**src/rtl/proc_injector_if.sv**
```systemverilog
`timescale 1ns/1ps
`default_nettype none
// ============================================================================
// Module   : proc_injector_if
// Purpose  : Bundles the two channels of the processor injector.
//            Processor side : in_valid / in_ready / in_dest / in_payload
//                             (clocked valid/ready, accept on valid && ready)
//            Router side    : out_req / out_data / out_ack
//                             (two-phase toggle, bundled data; ack async)
// Modports : slave  - the injector (consumes payloads, drives the router)
//            master - the environment (processor + router)
// Revision : 1.0 - initial release
// ============================================================================
interface proc_injector_if #(
  parameter int N = 32
);
  // processor-side valid/ready channel
  logic           in_valid;
  logic           in_ready;
  logic [1:0]     in_dest;
  logic [N-5:0]   in_payload;

  // router-side two-phase bundled-data channel
  logic           out_req;
  logic [N-1:0]   out_data;
  logic           out_ack;

  modport slave (
    input  in_valid,
    output in_ready,
    input  in_dest,
    input  in_payload,
    output out_req,
    output out_data,
    input  out_ack
  );

  modport master (
    output in_valid,
    input  in_ready,
    output in_dest,
    output in_payload,
    input  out_req,
    input  out_data,
    output out_ack
  );
endinterface
`default_nettype wire

```
**src/rtl/proc_injector.sv**
```systemverilog
`timescale 1ns/1ps
`default_nettype none
// ============================================================================
// Module   : proc_injector
// Purpose  : Network interface feeding the processor input port of a mesh
//            router. Payloads from a clocked valid/ready source are formed
//            into routing flits {dst_x, dst_y, dx, dy, payload}, buffered in
//            a small FIFO and sent one at a time over a two-phase (toggle)
//            req/ack bundled-data channel. The router's ack is asynchronous
//            and is brought in through a SYNC_STAGES-deep synchroniser.
//
// Ports    : clk        - single clock
//            rst        - synchronous, active-low reset
//            bus        - proc_injector_if.slave
//                           in_valid/in_ready/in_dest/in_payload (processor)
//                           out_req/out_data/out_ack             (router)
//            sent_count - completed transfers, wraps at 16 bits (registered)
//            drop_pulse - one-cycle pulse per discarded self-addressed
//                         payload (registered)
//            busy       - FIFO non-empty or FSM not idle (combinational)
//
// Revision : 1.0 - initial release
// ============================================================================
module proc_injector #(
  parameter int N           = 32,
  parameter int SRCX        = 0,
  parameter int SRCY        = 0,
  parameter int DEPTH       = 4,
  parameter int SYNC_STAGES = 2
) (
  input  logic               clk,
  input  logic               rst,
  proc_injector_if.slave     bus,
  output logic [15:0]        sent_count,
  output logic               drop_pulse,
  output logic               busy
);

  // --------------------------------------------------------------------------
  // Constants
  // --------------------------------------------------------------------------
  localparam int        AW      = $clog2(DEPTH);
  localparam logic [AW:0] c_depth = DEPTH[AW:0];
  localparam logic      c_srcx  = (SRCX != 0);
  localparam logic      c_srcy  = (SRCY != 0);

  // --------------------------------------------------------------------------
  // FSM encoding
  // --------------------------------------------------------------------------
  typedef enum logic [1:0] {
    ST_IDLE     = 2'd0,  // waiting for a flit in the FIFO
    ST_LOAD     = 2'd1,  // out_data loaded; req toggles on the next edge
    ST_WAIT_ACK = 2'd2   // req issued; holding data until ack matches req
  } state_t;

  state_t r_state;
  state_t w_state_nxt;

  // --------------------------------------------------------------------------
  // Storage and registered outputs
  // --------------------------------------------------------------------------
  logic [N-1:0]          r_mem [DEPTH];
  logic [AW-1:0]         r_wptr;
  logic [AW-1:0]         r_rptr;
  logic [AW:0]           r_count;

  logic [SYNC_STAGES-1:0] r_sync;

  logic [N-1:0]          r_out_data;
  logic                  r_out_req;
  logic [15:0]           r_sent_count;
  logic                  r_drop;

  // --------------------------------------------------------------------------
  // Combinational helpers
  // --------------------------------------------------------------------------
  logic                  w_in_ready;
  logic                  w_accept;
  logic                  w_self;
  logic                  w_push;
  logic                  w_pop;
  logic                  w_toggle;
  logic                  w_done;
  logic                  w_fifo_nempty;
  logic                  w_ack_s;
  logic                  w_dx;
  logic                  w_dy;
  logic [N-1:0]          w_flit;

  // Ready depends on the current count only: a full FIFO refuses a push even
  // when a pop happens on the same edge. This keeps in_ready free of any
  // combinational path from the FSM.
  assign w_in_ready    = (r_count < c_depth);
  assign w_accept      = bus.in_valid && w_in_ready;

  // A payload addressed to this node is accepted (handshake completes) but
  // never enters the FIFO.
  assign w_self        = (bus.in_dest == {c_srcx, c_srcy});
  assign w_push        = w_accept && !w_self;

  assign w_fifo_nempty = (r_count != '0);

  // Single-bit coordinates: "dst > src" reduces to dst=1, src=0.
  assign w_dx          = bus.in_dest[1] & ~c_srcx;
  assign w_dy          = bus.in_dest[0] & ~c_srcy;

  // Deltas are resolved at push time so the FIFO holds complete flits.
  assign w_flit        = {bus.in_dest, w_dx, w_dy, bus.in_payload};

  assign w_ack_s       = r_sync[SYNC_STAGES-1];

  // --------------------------------------------------------------------------
  // Ack synchroniser: out_ack is asynchronous to clk. Each stage is a plain
  // flop; only the last stage is used by the FSM.
  // --------------------------------------------------------------------------
  always_ff @(posedge clk) begin
    if (!rst) begin
      r_sync <= '0;
    end else begin
      r_sync <= {r_sync[SYNC_STAGES-2:0], bus.out_ack};
    end
  end

  // --------------------------------------------------------------------------
  // FIFO storage. Contents need no reset; emptiness is tracked by the
  // pointers and count below.
  // --------------------------------------------------------------------------
  always_ff @(posedge clk) begin
    if (rst && w_push) begin
      r_mem[r_wptr] <= w_flit;
    end
  end

  // Pointers wrap naturally because DEPTH is a power of two.
  always_ff @(posedge clk) begin
    if (!rst) begin
      r_wptr  <= '0;
      r_rptr  <= '0;
      r_count <= '0;
    end else begin
      if (w_push) begin
        r_wptr <= r_wptr + 1'b1;
      end
      if (w_pop) begin
        r_rptr <= r_rptr + 1'b1;
      end
      case ({w_push, w_pop})
        2'b10:   r_count <= r_count + 1'b1;
        2'b01:   r_count <= r_count - 1'b1;
        default: r_count <= r_count;
      endcase
    end
  end

  // --------------------------------------------------------------------------
  // FSM state register
  // --------------------------------------------------------------------------
  always_ff @(posedge clk) begin
    if (!rst) begin
      r_state <= ST_IDLE;
    end else begin
      r_state <= w_state_nxt;
    end
  end

  // --------------------------------------------------------------------------
  // FSM next-state and control strobes
  // --------------------------------------------------------------------------
  always_comb begin
    w_state_nxt = r_state;
    w_pop       = 1'b0;
    w_toggle    = 1'b0;
    w_done      = 1'b0;
    case (r_state)
      ST_IDLE: begin
        if (w_fifo_nempty) begin
          w_pop       = 1'b1;
          w_state_nxt = ST_LOAD;
        end
      end
      ST_LOAD: begin
        // out_data has been stable for a full cycle when req flips, which
        // gives the bundled-data setup margin at the router.
        w_toggle    = 1'b1;
        w_state_nxt = ST_WAIT_ACK;
      end
      ST_WAIT_ACK: begin
        // Two-phase protocol: the transfer is complete once the synchronised
        // ack has caught up with req, regardless of the level.
        if (w_ack_s == r_out_req) begin
          w_done      = 1'b1;
          w_state_nxt = ST_IDLE;
        end
      end
      default: begin
        w_state_nxt = ST_IDLE;
      end
    endcase
  end

  // --------------------------------------------------------------------------
  // Router channel and status registers
  // --------------------------------------------------------------------------
  always_ff @(posedge clk) begin
    if (!rst) begin
      r_out_data   <= '0;
      r_out_req    <= 1'b0;
      r_sent_count <= '0;
      r_drop       <= 1'b0;
    end else begin
      if (w_pop) begin
        r_out_data <= r_mem[r_rptr];
      end
      if (w_toggle) begin
        r_out_req <= ~r_out_req;
      end
      if (w_done) begin
        r_sent_count <= r_sent_count + 16'd1;
      end
      r_drop <= w_accept && w_self;
    end
  end

  // --------------------------------------------------------------------------
  // Outputs
  // --------------------------------------------------------------------------
  assign bus.in_ready = w_in_ready;
  assign bus.out_req  = r_out_req;
  assign bus.out_data = r_out_data;
  assign sent_count   = r_sent_count;
  assign drop_pulse   = r_drop;
  assign busy         = w_fifo_nempty || (r_state != ST_IDLE);

endmodule
`default_nettype wire

```
**src/flat_wrapper.sv**
```systemverilog
// flat-port wrapper written by rule: the top's interface ports become plain ports
module proc_injector_flat 
#(
  parameter int N           = 32,
  parameter int SRCX        = 0,
  parameter int SRCY        = 0,
  parameter int DEPTH       = 4,
  parameter int SYNC_STAGES = 2
)
  (clk, rst, sent_count, drop_pulse, busy, bus_in_valid, bus_in_ready, bus_in_dest, bus_in_payload, bus_out_req, bus_out_data, bus_out_ack);
  proc_injector_if #(.N(N)) bus_i ();
  input  logic clk;
  input  logic rst;
  output logic [15:0] sent_count;
  output logic drop_pulse;
  output logic busy;
  input wire logic [$bits(bus_i.in_valid)-1:0] bus_in_valid;
  output wire logic [$bits(bus_i.in_ready)-1:0] bus_in_ready;
  input wire logic [$bits(bus_i.in_dest)-1:0] bus_in_dest;
  input wire logic [$bits(bus_i.in_payload)-1:0] bus_in_payload;
  output wire logic [$bits(bus_i.out_req)-1:0] bus_out_req;
  output wire logic [$bits(bus_i.out_data)-1:0] bus_out_data;
  input wire logic [$bits(bus_i.out_ack)-1:0] bus_out_ack;
  assign bus_i.in_valid = bus_in_valid;
  assign bus_in_ready = bus_i.in_ready;
  assign bus_i.in_dest = bus_in_dest;
  assign bus_i.in_payload = bus_in_payload;
  assign bus_out_req = bus_i.out_req;
  assign bus_out_data = bus_i.out_data;
  assign bus_i.out_ack = bus_out_ack;
  proc_injector #(.N(N), .SRCX(SRCX), .SRCY(SRCY), .DEPTH(DEPTH), .SYNC_STAGES(SYNC_STAGES)) u_core (.clk(clk), .rst(rst), .bus(bus_i), .sent_count(sent_count), .drop_pulse(drop_pulse), .busy(busy));
endmodule
```
**config.mk**
```make
export PLATFORM = asap7
export DESIGN_NAME = proc_injector_flat
export DESIGN_NICKNAME = d
export VERILOG_FILES = /design/src/rtl/proc_injector_if.sv /design/src/rtl/proc_injector.sv /design/src/flat_wrapper.sv
export SDC_FILE = /design/constraint.sdc
export NUM_CORES = 1
export LEC_CHECK = 0
export ABC_AREA = 1
export BUFFER_PORTS_ARGS = -buffer_cell BUFx2_ASAP7_75t_R
export CORE_MARGIN = 1
export CORE_UTILIZATION = 35
export CORNER = WC
export DETAILED_ROUTE_END_ITERATION = 8
export PLACE_DENSITY = 0.59
export SYNTH_ARGS = -nofsm -noshare
export SYNTH_HDL_FRONTEND = slang
export SYNTH_SLANG_ARGS = --single-unit
```
**constraint.sdc**
```tcl
# times in ps, capacitances in fF
create_clock -name clk -period 670 [get_ports clk]
set_clock_uncertainty 10 [all_clocks]
set_input_delay 33.5 -clock clk [delete_from_list [all_inputs] [get_ports clk]]
set_output_delay 33.5 -clock clk [all_outputs]
set_load 1 [all_outputs]
```
==> impl_metrics.tcl <==
set metrics [dict create \
    outcome "finished clean" \
    netlist_top_cells_area "DFFHQNx1, NOR2x1, AO21x1, OA21x2, OAI22x1" \
    vdd.ir_drop.worst_mv 2.696 \
    finalNetCount 1106 \
    cts.sinks 179 \
    die_y_um 20.40 \
    p_comb_share_pct 38.8 \
    final_hold_viol_count 0 \
    seqPwrFrac_pct 41.3 \
    gp_congestion 0.5187 \
    place_ws_ps 128.3 \
    cts_tree "built" \
    core_um2 332.1 \
    hold_class "in2reg" \
    p_int_mw 0.8441 \
    crit_fanout 27 \
    multi_input_area_um2 55.87 \
    initialDrtViolationCount 120 \
    critPathCaptureType "register" \
    rsz0062_at_grt "no" \
    worst_path_max_delay_cell "BUFx2" \
    insertion_delay_ps 126 \
    p_leak_nw 1697 \
    drcViolationCount 0 \
    syn_area_per_cell_um2 0.1335 \
    port_buffers 85 \
    synth_top_cell_by_area "DFFHQNx1" \
    ys.warnings.count 1 \
    grt_usage_pct 6.861 \
    yosysTopAreaCellShare_pct 44.03 \
    htree_levels 4 \
    first_pass_iters 2 \
    ys_seq_area_share_pct 44.03 \
    worstPathArrival_ps 653 \
    post-cts-setup-buffer-count 0 \
    ys_types 31 \
    postLayoutCoreUtil_pct 41.94 \
    path_class "reg2reg" \
    p_per_area_nw_per_um2 8912 \
    crit_path_start_kind "register" \
    fin_crit_ps 552.1 \
    worstMarginPinSlew_ps 247.3 \
    required_ps 771 \
    synth.cell_area_um2 118.6 \
    synthArstFlopShare_pct 0 \
    die_w_um 20.40 \
    ys_ff_latch 179 \
    grt_pass1_vias 7446 \
    synth_most_common_cell "DFFHQNx1" \
    fin_crit_sh_pct 82.41 \
    grt_pass1_wl_mm 3.659 \
    cp_cell_sequence "AND2x2, AOI21x1, BUFx2, NOR2x1, NOR2x1, INVx1, OAI21x1, AOI21x1" \
    relSlewSlack_pct 22.71 \
    cp_num_buf_inv 2 \
    drt-total-wl_mm 2.283 \
    synth_fp_nets 922 \
    clkTransAtPathRegs_ps 31 \
    setup_tns_ps 0 \
    num_vias 7839 \
    regArea_um2 52.23 \
    initial_core_util_pct 35.69 \
    drv_cap 0 \
    setup_ws_ps 117.9 \
    setup_viol 0 \
    hpwlAfterDp_mm 1.364 \
    synth_flop_cell "DFFHQNx1" \
    power.share.clock_pct 19.9 \
    num_rows 67 \
    overflow 0 \
    clockRootBuffer "BUFx4" \
    antenna_cells 0 \
    cts_buffer_depth 2 \
    layout-drive-gt1-share_pct 37.79 \
    drv_slew 0 \
    synth_commonest_cells "DFFHQNx1, NOR2x1, AO21x1, OA21x2, INVx1" \
    via_per_inst 6.431 \
    io_pins 86 \
    drtAntennaViolNets 0 \
    dieArea_um2 416.3 \
    max_freq_ghz 1.811 \
    grt_max_degree 63 \
    nFillCells 1691 \
    syn_inst 888 \
    p_sw_share_pct 31.86 \
    power.net_switching_mw 0.3955 \
    areaGrowthSynthToFinish_pct 17.49 \
    cts_buffers 17 \
    path_delay_family "buffers and inverters" \
    wl_per_cell_um 1.873 \
    critical_path.max_stage_delay_ps 144 \
]
-- kinds of logic after synthesis --
group	count (synthesis)	synth area share, %
compound gates	282	24.17
flops	179	44.03
buf+inv	130	8.843
xor+xnor	1	0.1353
simple gates	296	22.83
-- state kept, by name, indices dropped and copies added, names as in the netlist --
signal and cells:
u_core.r_mem 120, u_core.bus.out_data 30, u_core.sent_count 16, u_core.r_count 3
u_core.r_rptr 2, u_core.r_state 2, u_core.r_sync 2, u_core.r_wptr 2
u_core.bus.out_req 1, u_core.drop_pulse 1
-- worst min-delay path, delay by kind of cell --
| family | cells | cell delay (ps) |
|---|---|---|
| buf+inv | 4 | 110 |
| simple gates | 1 | 25 |
-- worst paths after layout --
kind,slack [ps],end,depth (start not counted),startpoint
worst min register to register,58,u_core.r_sync[1]$_SDFF_PN0_,1,u_core.r_sync[0]$_SDFF_PN0_
worst max register to register,118,u_core.r_count[2]$_SDFFE_PN0P_,8,u_core.r_count[0]$_SDFFE_PN0P_
worst min-delay path,7,u_core.drop_pulse$_SDFF_PN0_,5,bus_in_valid
worst max-delay path,118,u_core.r_count[2]$_SDFFE_PN0P_,8,u_core.r_count[0]$_SDFFE_PN0P_
-- cells in the final DEF (no fill, tap or decap), types with 18 or more instances in the layout --
cell type	synthesis	final
NOR2x1	178	178
OR2x2	42	42
AND3x1	18	18
INVx1	66	65
NAND2x1	26	26
BUFx2	27	221
DFFHQNx1	179	178
OA21x2	71	71
AO21x1	143	143
OAI22x1	26	26
-- layer usage --
metal	vias up	global-route usage, %	routed length (um)
M7	-	0	0
M6	0	0	0
M5	0	1.649	54
M4	56	2.035	159
M3	277	13.14	1032
M2	4233	16.68	1037
M1	3273	-	-
-- through the flow --
step	instance area (um^2)	power [mW]	hold slack [ps]	instances
after floorplan	118.6	0.9165	28.80	888
after global placement	122.3	0.9777	62.63	1057
after detailed placement	122.3	0.9787	62.09	1057
after CTS	139.2	1.250	2.772	1218
after global routing	139.3	1.288	1.696	1219
final	139.3	1.241	6.509	1219
-- what timing repair did --
action / 4_1_cts / 5_1_grt
gates resized for setup: 0 / 0
endpoints found under the hold margin: 135 / 1
hold buffers: 129 / 1
-- layout make-up --
class / count / area share, %
multi-input combinational: 579 / 40.11
sequential: 179 / 37.50
timing repair buffer: 227 / 12.05
inverter: 68 / 2.177
clock inverter: 9 / 1.455
tap: 134 / 2.805
clock buffer: 23 / 3.905
-- power by group through the flow --
stage | logic [mW] | registers (mW) | clock network (mW)
2_1_floorplan | 0.402 | 0.514 | 0
3_3_place_gp | 0.455 | 0.523 | 0
3_5_place_dp | 0.457 | 0.522 | 0
4_1_cts | 0.486 | 0.513 | 0.251
5_1_grt | 0.510 | 0.519 | 0.259
6_report | 0.482 | 0.512 | 0.247
Note: power is estimated with default switching activity, not from simulation.
